--- config.mk ---
export PLATFORM = ihp-sg13g2
export DESIGN_NAME = fetch_unit_flat
export DESIGN_NICKNAME = d
export VERILOG_FILES = /design/src/rtl/fetch_unit_if.sv /design/src/rtl/fetch_unit.sv /design/src/flat_wrapper.sv
export SDC_FILE = /design/constraint.sdc
export NUM_CORES = 1
export LEC_CHECK = 0
export ABC_AREA = 1
export ABC_CLOCK_PERIOD_IN_PS = 1600
export BUFFER_PORTS_ARGS = -buffer_cell sg13g2_buf_2
export CELL_PAD_IN_SITES_DETAIL_PLACEMENT = 1
export CELL_PAD_IN_SITES_GLOBAL_PLACEMENT = 1
export CORE_UTILIZATION = 40
export CTS_BUF_LIST = sg13g2_buf_16
export DETAILED_ROUTE_END_ITERATION = 7
export PLACE_DENSITY_LB_ADDON = 0.08
export SLEW_MARGIN = 20
export SYNTH_ARGS = -nofsm -noshare
export SYNTH_HDL_FRONTEND = slang
export SYNTH_SLANG_ARGS = --single-unit
export TNS_END_PERCENT = 1
--- constraint.sdc ---
create_clock -name clk -period 1.6 [get_ports clk]
set_input_delay 0.16 -clock clk [delete_from_list [all_inputs] [get_ports clk]]
set_output_delay 0.16 -clock clk [all_outputs]
set_load 0.02 [all_outputs]
--- src/rtl/fetch_unit_if.sv ---
// Instruction-memory request/ready channel between the fetch stage and imem.
interface fetch_unit_if;
  logic        imem_req;
  logic [31:0] imem_addr;
  logic        imem_ready;
  logic [31:0] imem_rdata;

  modport master (output imem_req, output imem_addr, input imem_ready, input imem_rdata);
  modport slave  (input imem_req, input imem_addr, output imem_ready, output imem_rdata);
endinterface

--- src/rtl/fetch_unit.sv ---
// MIPS IF stage: PC register, imem handshake, IF/ID register, delay-slot redirect.
// Optional fetch address alignment check enabled by defining FETCH_ALIGN_CHK_EN.
module fetch_unit #(
  parameter logic [31:0] RESET_PC = 32'h0000_3000,
  parameter logic [31:0] NOP_WORD = 32'h0000_0000
) (
  input  logic          clk,
  input  logic          reset,
  input  logic          stall,
  input  logic          redirect_valid,
  input  logic [31:0]   redirect_pc,
  fetch_unit_if.master  imem,
  output logic [31:0]   pc_f,
  output logic          valid_d,
  output logic [31:0]   instr_d,
  output logic [31:0]   pc_d,
  output logic [31:0]   pc8_d,
  output logic          exc_adel_d
);

  typedef enum logic {FETCH, HOLD} state_t;

  state_t      state, state_next;
  logic        pend_valid;
  logic [31:0] pend_pc;
  logic [31:0] ibuf;
  logic [31:0] next_pc;
  logic [31:0] deliver_word;
  logic [31:0] capture_word;
  logic        deliver, capture, bubble;
  logic        misaligned;
  logic        fetch_ok;

`ifdef FETCH_ALIGN_CHK_EN
  assign misaligned = (pc_f[1:0] != 2'b00);
`else
  assign misaligned = 1'b0;
`endif

  // A misaligned fetch never reaches imem; it completes at once as an exception bubble.
  assign fetch_ok     = imem.imem_ready | misaligned;
  assign capture_word = misaligned ? NOP_WORD : imem.imem_rdata;

  always_comb begin
    if (pend_valid)          next_pc = pend_pc;
    else if (redirect_valid) next_pc = redirect_pc;
    else                     next_pc = pc_f + 32'd4;
  end

  always_comb begin
    state_next    = state;
    imem.imem_req = 1'b0;
    deliver       = 1'b0;
    capture       = 1'b0;
    bubble        = 1'b0;
    deliver_word  = ibuf;
    case (state)
      FETCH: begin
        imem.imem_req = ~misaligned;
        if (fetch_ok) begin
          if (!stall) begin
            deliver      = 1'b1;
            deliver_word = capture_word;
          end else begin
            capture    = 1'b1;
            state_next = HOLD;
          end
        end else if (!stall) begin
          bubble = 1'b1;
        end
      end
      HOLD: begin
        if (!stall) begin
          deliver      = 1'b1;
          deliver_word = ibuf;
          state_next   = FETCH;
        end
      end
      default: state_next = FETCH;
    endcase
  end

  assign imem.imem_addr = pc_f;

  always_ff @(posedge clk) begin
    if (!reset) begin
      state      <= FETCH;
      pc_f       <= RESET_PC;
      pend_valid <= 1'b0;
      pend_pc    <= '0;
      ibuf       <= '0;
      valid_d    <= 1'b0;
      instr_d    <= NOP_WORD;
      pc_d       <= RESET_PC;
      pc8_d      <= RESET_PC + 32'd8;
    end else begin
      state <= state_next;
      if (capture) ibuf <= capture_word;
      if (deliver) begin
        valid_d    <= 1'b1;
        instr_d    <= deliver_word;
        pc_d       <= pc_f;
        pc8_d      <= pc_f + 32'd8;
        pc_f       <= next_pc;
        pend_valid <= 1'b0;
      end else begin
        if (bubble) begin
          valid_d <= 1'b0;
          instr_d <= NOP_WORD;
        end
        // Redirect seen without a delivery is remembered; a second one while pending is dropped.
        if (redirect_valid && !pend_valid) begin
          pend_valid <= 1'b1;
          pend_pc    <= redirect_pc;
        end
      end
    end
  end

`ifdef FETCH_ALIGN_CHK_EN
  always_ff @(posedge clk) begin
    if (!reset)       exc_adel_d <= 1'b0;
    else if (deliver) exc_adel_d <= misaligned;
    else if (bubble)  exc_adel_d <= 1'b0;
  end
`else
  assign exc_adel_d = 1'b0;
`endif

endmodule

--- src/flat_wrapper.sv ---
// flat-port wrapper written by rule: the top's interface ports become plain ports
module fetch_unit_flat 
#(
  parameter logic [31:0] RESET_PC = 32'h0000_3000,
  parameter logic [31:0] NOP_WORD = 32'h0000_0000
)
  (clk, reset, stall, redirect_valid, redirect_pc, pc_f, valid_d, instr_d, pc_d, pc8_d, exc_adel_d, imem_imem_req, imem_imem_addr, imem_imem_ready, imem_imem_rdata);
  fetch_unit_if imem_i ();
  input  logic clk;
  input  logic reset;
  input  logic stall;
  input  logic redirect_valid;
  input  logic [31:0] redirect_pc;
  output logic [31:0] pc_f;
  output logic valid_d;
  output logic [31:0] instr_d;
  output logic [31:0] pc_d;
  output logic [31:0] pc8_d;
  output logic exc_adel_d;
  output wire logic [$bits(imem_i.imem_req)-1:0] imem_imem_req;
  output wire logic [$bits(imem_i.imem_addr)-1:0] imem_imem_addr;
  input wire logic [$bits(imem_i.imem_ready)-1:0] imem_imem_ready;
  input wire logic [$bits(imem_i.imem_rdata)-1:0] imem_imem_rdata;
  assign imem_imem_req = imem_i.imem_req;
  assign imem_imem_addr = imem_i.imem_addr;
  assign imem_i.imem_ready = imem_imem_ready;
  assign imem_i.imem_rdata = imem_imem_rdata;
  fetch_unit #(.RESET_PC(RESET_PC), .NOP_WORD(NOP_WORD)) u_core (.clk(clk), .reset(reset), .stall(stall), .redirect_valid(redirect_valid), .redirect_pc(redirect_pc), .imem(imem_i), .pc_f(pc_f), .valid_d(valid_d), .instr_d(instr_d), .pc_d(pc_d), .pc8_d(pc8_d), .exc_adel_d(exc_adel_d));
endmodule
==> results of run 1 <==
metrics by stage:
| stage | area [um^2] | cells | setup slack [ns] | total power, mW |
|---|---|---|---|---|
| after global routing | 23250 | 1630 | 0.01473 | 14.57 |
| after global placement | 20990 | 1579 | 0.08614 | 7.977 |
| after detailed placement | 20990 | 1579 | 0.1217 | 8.000 |
| after CTS | 23210 | 1628 | 0.1057 | 14.23 |
| after floorplan | 19000 | 1337 | 0.3654 | 7.562 |
| final | 23250 | 1630 | 0.1470 | 14.15 |
critical path: cells and delay by family (launching register included):
kind	cells	cell delay, ns
and+or+nand+nor	6	0.86
DFF	1	0.29
xor gates and xnor gates	1	0.12
AOI/OAI and AO/OA	1	0.07
cell usage after synthesis (14+ instances only):
cell,instances,area share (%)
a21oi_1,143,7.4
a221oi_1,53,4.4
a22oi_1,25,1.5
buf_1,95,3.9
dfrbpq_1,192,53
inv_1,161,5.0
nand2_1,114,4.7
nand3_1,41,2.1
nor2_1,75,3.1
nor2_2,14,0.87
nor3_1,15,0.77
o21ai_1,143,7.4
flip-flops by register name, indices dropped and copies added (netlist names):
name / cells
u_core.ibuf: 32
u_core.imem.imem_addr: 32
u_core.instr_d: 32
u_core.pc8_d: 32
u_core.pend_pc: 32
u_core.pc_d: 29
u_core.pend_valid: 1
u_core.state: 1
u_core.valid_d: 1
logic make-up (layout without fill, tap and decap cells):
logic type	after synthesis	after routing	synth area share [%]
AO/OA/AOI/OAI	367	367	20.87
XOR/XNOR	12	12	0.9890
buffers and inverters	283	576	11.10
flip-flops	192	192	53.41
other	2	193	0.08242
AND/OR/NAND/NOR	290	290	13.56
power breakdown:
part           switching [mW]  internal, mW
combinational           0.704         0.330
clock                    1.75          4.43
sequential              0.114          6.81
final cells by class:
class | count | area [um^2] | share of cell area, %
clock buffers | 49 | 2223 | 9.559
inverters | 162 | 883.6 | 3.800
multi-input cells | 669 | 6245 | 26.86
flip-flops and latches | 192 | 9406 | 40.45
tie cells | 193 | 1401 | 6.024
repair buffers | 365 | 3094 | 13.30
cells in the final DEF (no fill, tap or decap), types with 2 or more instances in the layout:
cell type and instances:
dfrbpq_1 192, a22oi_1 25, xnor2_1 10, a21oi_1 143
xor2_1 2, nand3b_1 3, a221oi_1 53, nor3_2 3
nor3_1 15, nand2_1 112, nand4_1 8, nor2b_2 3
nor2_1 75, inv_1 161, buf_1 128, buf_16 49
buf_2 236, o21ai_1 143, nor2_2 14, tiehi 192
nand2b_1 3, nand2_2 11, a21o_1 2, nand3_1 41
worst min path at each step:
stage,endpoint
3_5_place_dp,u_core.pend_pc[2]$_SDFFE_PN0P_
5_1_grt,u_core.ibuf[14]$_SDFFE_PN0P_
6_report,u_core.state$_SDFF_PN0_
3_3_place_gp,u_core.pend_pc[11]$_SDFFE_PN0P_
2_1_floorplan,u_core.pend_pc[23]$_SDFFE_PN0P_
4_1_cts,u_core.state$_SDFF_PN0_
per-layer routing:
layer / vias up / wire length [um] / global-route usage (%)
Metal3: 127 / 21010 / 16.31
Metal2: 4114 / 24500 / 25.23
Metal4: 2 / 933 / 0
Metal5: - / 1 / 0
Metal1: 4742 / - / -
repair_timing:
item	in CTS	in global routing
endpoints found under the setup margin	0	6
hold buffers	0	0
resized for setup	0	2
setup buffers	0	2
==> metrics, run 1 <==
run status finished, violations left; failing checks max-fanout violations; number of fillers in the final layout 3033; final period utilization just over 90%; unrepaired setup endpoints after global routing false; setup slack, reg-to-reg between 0.1 and 0.15 ns; core outline area ~44000 um^2; Post-Syn Area per Cell between 15 and 20 um^2; total number of vias 8985; number of primary I/O pins 232; # Max-Cap Violations 0; die area around 60000 um^2; gr ovfl total 0; crit end category flip-flop; fin util between 50 and 60%; Clock Pin Slew Worst Setup and Hold Paths around 0.02 ns; Total Routing Usage GR roughly 10%; drt wl/cell 28.50 um; standard-cell rows 55; critical path startpoint category flip-flop; Worst Path Required 1.76 ns; worst flop-to-flop path endpoint u_core.pc8_d[25]$_SDFFE_PN0P_; Hold Startpoint stall; Fin Setup TNS 0 ns; clock latency on the worst-skew pair 0.29 ns; first-pass detailed-route iteration total 5; sequential share of the synthesized area 53.41%; Routed Antenna Nets 0; max-fanout violation count 1; via/cell ratio around 5.5; synthesized cell area about 18000 um^2; initial antenna violation count 0; vias in the first global route about 9600; fin nets ~1700; CP Cell Sequence nand2_1 > nor2_1 > nor2b_2 > nand2_2 > nor2b_2 > xnor2_1 > nand2_1 > a21oi_1; final wirelength between 40000 and 50000 um; Cells after Synth about 1100; R2R cell count 8; PwrDens 608.6 nW/um^2; Detailed Place HPWL 37700 um; kind of critical path flip-flop to flip-flop; CTS Root Cell buf_16; Worst Path Arrival roughly 1.6 ns; number of port buffers between 200 and 250; DRC 0; die width ~240 um; minimum clock period about 1.5 ns; Setup crit start u_core.imem.imem_addr[10]$_SDFFE_PN0P_; hold slack ~0.083 ns; Crit Path Max Fanout 7; largest net degree at the start of global routing 17; n_diodes 0; fmax 688.2 MHz; tap cell count 0; max incr delay on CP slightly below 0.3 ns; Initial Util between 40% and 50%; area delta synth->final 32.02%; Synth Register Bits between 150 and 200; global-route wire length before repair just over 70000 um; Worst VDD drop 11900 uV; Critical R2R Launch u_core.imem.imem_addr[10]$_SDFFE_PN0P_; TritonCTS buffer count 49; TritonCTS clock tree done; worst hold path class input port to flip-flop; Slew Limit Headroom 87.59%; LEAKAGE roughly 1200 nW; Yosys warnings 1; clk sinks roughly 190; clk buf depth 3; worst slew pin tran 0.3112 ns; Hold Violations, Final 0; share of layout cells above drive strength 1 19.57%; setup violators final 0; routability congestion estimate about 0.53; Clock Skews around 0.0037 ns; max-slew violations 0; drt initial violations roughly 420; CP max stage cell dfrbpq_1; crit path to u_core.pc8_d[25]$_SDFFE_PN0P_; Netlist cell types 30; die height between 200 and 250 um; hold path depth 3; main flop type after synthesis dfrbpq_1; H-Tree Depth 5
No activity file was read; power rests on OpenSTA's default activity.
==> inputs of run 2 (changes only) <==
- CELL_PAD_IN_SITES_DETAIL_PLACEMENT: 1 -> default
- CELL_PAD_IN_SITES_GLOBAL_PLACEMENT: 1 -> default
==> run 2 against run 1 <==
  * The run still ends with max-fanout violations unresolved
  * Wire length shrank 4.3%
  * Setup slack better by 0.034 ns
  * Clock power about the same
  * Clock-buffer cell count is the same
  * Worst hold slack better by 0.0080 ns
  * Sequential power barely moved
  * Clock skew increased by 0.0035 ns
  * Final area about the same
  * Die area unchanged
  * Largest cell class unchanged
  * Largest power group unchanged
==> metrics, run 2 (same netlist as run 1, synthesis figures left out) <==
standard-cell rows 55 (unchanged); Total Routing Usage GR 9.654% (-0.50 points); setup violators final 0 (unchanged); clk buf depth 3 (unchanged); leading cell type in the layout, fill and taps excluded buf_2; Non-Filler Cell Area, Final 23230 um^2 (about the same); global-route wire length before repair 66470 um (-5.6%); die width 244.8 um (unchanged); share of layout cells above drive strength 1 20.26% (+0.69 points); final period utilization 88.66% (-2.2 points); # Max-Cap Violations 0 (unchanged); Clock Pin Slew Worst Setup and Hold Paths 0.02 ns (about the same); unrepaired setup endpoints after global routing false; failing checks max-fanout violations; fmax 705.0 MHz (+2.4%); Fin Setup TNS 0 ns (unchanged); core outline area 43510 um^2 (unchanged); crit path to u_core.imem.imem_addr[16]$_SDFFE_PN0P_; placed cells 1575 (-0.25%); TritonCTS clock tree done; fin worst setup slack 0.1815 ns (+0.03446 ns); die area 59940 um^2 (unchanged); run status finished, violations left; number of fillers in the final layout 2546 (-16%); die height 244.8 um (unchanged); worst slew pin tran 0.3381 ns (+0.02696 ns); total power 14.16 mW (about the same); Initial Util 40.48% (unchanged); number of primary I/O pins 232 (unchanged); drt wl/cell 27.36 um (-4.0%); PwrDens 609.4 nW/um^2 (+0.14%); Worst Path Arrival 1.58 ns (-0.03 ns); Finished Layout Cells 1624 (-0.37%); CTS-repair resized insts 0 (unchanged); Setup crit start u_core.imem.imem_addr[4]$_SDFFE_PN0P_; Detailed Place HPWL 35960 um (-4.6%); hold path depth 3 (unchanged); final wirelength 44430 um (-4.3%); area delta synth->final 31.89% (about the same); multi-input logic area 6238 um^2 (-0.12%); tap cell count 0 (unchanged); setup slack, reg-to-reg 0.18 ns (+0.03 ns); fin nets 1695 (-0.35%); routability congestion estimate 0.5416 (+2.3%); max-fanout violation count 1 (unchanged); drt initial violations 479 (+13%); Critical R2R Launch u_core.imem.imem_addr[4]$_SDFFE_PN0P_; Worst Path Required 1.76 ns (about the same); DRC 0 (unchanged); via/cell ratio 5.561 (+0.88%); gr ovfl total 0 (unchanged); Slew Limit Headroom 86.51% (-1.1 points); worst hold path class input port to flip-flop; DP Worst Slack 0.2066 ns (+0.08490 ns); post-CTS setup buffers 0 (unchanged); wire length on Metal2 23190 um (-5.4%); CTS Hold Bufs 0 (unchanged); clock latency on the worst-skew pair 0.29 ns (about the same); initial antenna violation count 0 (unchanged); Metal3 Wirelength 19880 um (-5.4%); Worst VDD drop 9522 uV (-20%); TritonCTS buffer count 49 (unchanged); H-Tree Depth 5 (unchanged); Clock Skews 0.007226 ns (+0.003488 ns); worst flop-to-flop path endpoint u_core.imem.imem_addr[16]$_SDFFE_PN0P_; largest net degree at the start of global routing 17 (unchanged); FF/Latch Area 9406 um^2 (unchanged); minimum clock period 1.419 ns (-0.03446 ns); max-slew violations 0 (unchanged); crit end category flip-flop; kind of critical path flip-flop to flip-flop; clk sinks 192 (unchanged); CTS Root Cell buf_16; commonest cells after routing, fill and taps aside buf_2, dfrbpq_1, tiehi; total number of vias 9031 (+0.51%); LEAKAGE 1390 nW (+12%); R2R cell count 9 (+1); Cell Area, Placed 21010 um^2 (about the same); Hold Violations, Final 0 (unchanged); number of port buffers 230 (unchanged); vias in the first global route 9273 (-3.1%); first-pass detailed-route iteration total 4 (-1); critical path startpoint category flip-flop; wire length on Metal4 1357 um (+45%); Crit Path Max Fanout 5 (-2); Routed Antenna Nets 0 (unchanged); n_diodes 0 (unchanged)
[run 2: cell count changes in the layout (fill, tap and decap cells not counted)]
cell	change
buf_8	-1
buf_2	+9
nand2_1	+2
buf_1	-18
nand2_2	-2
buf_4	+4
[run 2: metal layers]
metal / up-vias / share of wire [%] / track usage [%]
Metal5: - / 0 / 0
Metal4: 0 / 3.1 / 0
Metal3: 182 / 45 / 15.53
Metal2: 4109 / 52 / 23.95
Metal1: 4740 / - / -
[run 2: worst min-delay path by stage]
stage / startpoint / to
floorplan: u_core.pend_pc[23]$_SDFFE_PN0P_ / u_core.pend_pc[23]$_SDFFE_PN0P_
global placement: u_core.pend_pc[9]$_SDFFE_PN0P_ / u_core.pend_pc[9]$_SDFFE_PN0P_
detailed placement: u_core.pend_pc[1]$_SDFFE_PN0P_ / u_core.pend_pc[1]$_SDFFE_PN0P_
CTS: imem_imem_rdata[21] / u_core.ibuf[21]$_SDFFE_PN0P_
global route: imem_imem_rdata[16] / u_core.ibuf[16]$_SDFFE_PN0P_
finish: imem_imem_rdata[5] / u_core.ibuf[5]$_SDFFE_PN0P_
[run 2: power breakdown]
group          switching, mW  total [mW]  internal [mW]
clock network           1.76        6.20           4.43
logic                  0.697        1.03          0.336
registers              0.109        6.92           6.81
[run 2: critical path, cell delays in order (launching register included)]
cell and delay (ns):
dfrbpq_1 0.26, nand2_2 0.11, nor2_2 0.14, nand2_1 0.13, nor2_2 0.14, nand2_1 0.10
nor2_1 0.08, xnor2_1 0.15, nand2_1 0.11, a21oi_1 0.07
[run 2: metrics by stage]
stage | util, % | hold slack [ns]
4_1_cts | 53.39 | 0.05519
3_3_place_gp | 48.28 | 0.2759
2_1_floorplan | - | 0.2663
6_report | 53.39 | 0.09104
5_1_grt | 53.39 | 0.06904
3_5_place_dp | 48.28 | 0.2794
[run 2: layout make-up]
cell class | count | share of cell area [%]
multi-input combinational | 669 | 26.85
tie | 193 | 6.030
clock buffer | 49 | 9.568
timing repair buffer | 359 | 13.25
sequential | 192 | 40.49
inverter | 162 | 3.804
==> inputs of run 3 (changes only) <==
- PLACE_DENSITY_LB_ADDON: 0.08 -> default
==> run 3 against run 2 <==
  * Clock-buffer cell count unchanged
  * Sequential cell count stayed put
  * The run still ends with max-fanout violations unresolved
  * Sequential share of layout area about the same
  * Clock power about the same
==> metrics, run 3 (same netlist as run 1, synthesis figures left out) <==
run status finished, violations left; failing checks max-fanout violations; tap cell count 0 (unchanged); worst hold endpoint u_core.ibuf[5]$_SDFFE_PN0P_; Finished Layout Cells 1627 (+0.18%); Internal 11.59 mW (unchanged); Hold Startpoint imem_imem_rdata[5]; FF/Latch Area 9406 um^2 (unchanged); total power 14.18 mW (+0.18%); gr ovfl total 0 (unchanged); max-slew violations 0 (unchanged); vias in the first global route 9347 (+0.80%); die width 244.8 um (unchanged); clk sinks 192 (unchanged); Seq pwr share 48.8% (about the same); Clock Skews 0.01247 ns (+0.005249 ns); max-fanout violation count 1 (unchanged); kind of critical path flip-flop to flip-flop; # Max-Cap Violations 0 (unchanged); setup slack, reg-to-reg 0.15 ns (-0.03 ns); Crit Path Max Fanout 8 (+3); crit end category flip-flop; total number of vias 8993 (-0.42%); number of fillers in the final layout 2476 (-2.7%); hold path depth 3 (unchanged); Hold Violations, Final 0 (unchanged); Detailed Place HPWL 35960 um (about the same); sw frac 18.30% (+0.15 points); CTS-repair resized insts 0 (unchanged); Critical R2R Launch u_core.imem.imem_addr[3]$_SDFFE_PN0P_; die area 59940 um^2 (unchanged); multi-input logic area 6238 um^2 (unchanged); commonest cells after routing, fill and taps aside buf_2, dfrbpq_1, tiehi; number of primary I/O pins 232 (unchanged); Worst Path Arrival 1.62 ns (+0.04 ns); Fin Setup TNS 0 ns (unchanged); drt wl/cell 27.33 um (about the same); unrepaired setup endpoints after global routing false; leading cell type in the layout, fill and taps excluded buf_2; setup violators final 0 (unchanged); share of layout cells above drive strength 1 20.04% (-0.22 points); n_diodes 0 (unchanged); critical path startpoint category flip-flop; first-pass detailed-route iteration total 5 (+1); R2R cell count 10 (+1); DP Worst Slack 0.1819 ns (-0.02471 ns); final period utilization 90.56% (+1.9 points); fmax 690.1 MHz (-2.1%); TritonCTS buffer count 49 (unchanged); clk buf depth 3 (unchanged); area delta synth->final 32.04%; PwrDens 609.9 nW/um^2 (about the same); routability congestion estimate 0.5510 (+1.7%); DRC 0 (unchanged); Initial Util 40.48% (unchanged); sw power 2.595 mW (+1.0%); Clock Pin Slew Worst Setup and Hold Paths 0.02 ns (about the same); worst flop-to-flop path endpoint u_core.imem.imem_addr[17]$_SDFFE_PN0P_; Setup crit start u_core.imem.imem_addr[3]$_SDFFE_PN0P_; Total Routing Usage GR 9.671% (+0.017 points); standard-cell rows 55 (unchanged); Slew Limit Headroom 86.61% (+0.093 points); CTS Root Cell buf_16; number of port buffers 230 (unchanged); die height 244.8 um (unchanged); via/cell ratio 5.527 (-0.60%); Worst Path Required 1.77 ns (about the same); core outline area 43510 um^2 (unchanged); Worst VDD drop 10320 uV (+8.4%); drt initial violations 570 (+19%); worst slew pin tran 0.3358 ns (-0.002322 ns); TritonCTS clock tree done; worst hold path class input port to flip-flop; Routed Antenna Nets 0 (unchanged); final wirelength 44470 um (about the same); initial antenna violation count 0 (unchanged); Clk pwr share 43.9% (about the same); placed cells 1575 (unchanged); global-route wire length before repair 66640 um (+0.25%); fin nets 1698 (+0.18%); fin worst setup slack 0.1510 ns (-0.03046 ns); H-Tree Depth 5 (unchanged); Comb pwr share 7.3% (about the same); LEAKAGE 1400 nW (+0.72%); CTS Hold Bufs 0 (unchanged); clock latency on the worst-skew pair 0.29 ns (about the same); minimum clock period 1.449 ns (+0.03046 ns); largest net degree at the start of global routing 17 (unchanged)
## run 3: changes by cell type in the layout (fill, tap and decap cells not counted), sizes merged
cell	delta
buf	+3
## run 3: how the worst max path moves through the flow
stage | to | slack [ns]
2_1_floorplan | u_core.imem.imem_addr[19]$_SDFFE_PN0P_ | 0.37
3_3_place_gp | u_core.imem.imem_addr[27]$_SDFFE_PN0P_ | 0.20
3_5_place_dp | u_core.imem.imem_addr[27]$_SDFFE_PN0P_ | 0.18
4_1_cts | u_core.imem.imem_addr[23]$_SDFFE_PN0P_ | 0.14
5_1_grt | u_core.imem.imem_addr[17]$_SDFFE_PN0P_ | 0.03
6_report | u_core.imem.imem_addr[17]$_SDFFE_PN0P_ | 0.15
## run 3: critical path, stage by stage, from the launching register on
cell and delay [ns]:
dfrbpq_1 0.28, nand3_1 0.25, nor2_2 0.18, nand2_2 0.11
nor2_2 0.12, nand2_1 0.07, nand2b_1 0.06, nand3_1 0.10
nand2_1 0.07, nand2_1 0.06, nand2_1 0.04
## run 3: routing by layer
layer	global-route usage, %	vias up	routed length (um)	part of all wire (%)
Metal5	0	-	13	0.029
Metal4	0.1588	5	1506	3.4
Metal3	15.72	222	20090	45
Metal2	23.63	4036	22860	51
Metal1	-	4730	-	-
## run 3: layout make-up
| type | count | area share [%] |
|---|---|---|
| inverter | 162 | 3.800 |
| timing repair buffer | 362 | 13.35 |
| multi-input combinational | 669 | 26.82 |
| clock buffer | 49 | 9.558 |
| tie | 193 | 6.023 |
| sequential | 192 | 40.45 |
## run 3: per-stage QoR
stage | util (%) | instance area [um^2] | hold WS (ns)
after floorplan | - | 19000 | 0.2663
after global placement | 48.29 | 21010 | 0.2753
after detailed placement | 48.29 | 21010 | 0.2792
after CTS | 53.39 | 23230 | 0.03044
after global routing | 53.45 | 23260 | 0.03053
final | 53.45 | 23260 | 0.08148
## run 3: power by group through the flow
stage	Combinational [mW]	Clock (mW)	Sequential [mW]
6_report	1.03	6.22	6.93
5_1_grt	1.15	6.50	6.95
4_1_cts	1.03	6.28	6.93
3_5_place_dp	1.02	0	6.97
3_3_place_gp	1.01	0	6.97
2_1_floorplan	0.550	0	7.01
## run 3: timing repair
action                     4_1_cts  5_1_grt
hold endpoints to repair         0        0
setup buffers                    0        3
setup endpoints to repair        0        1
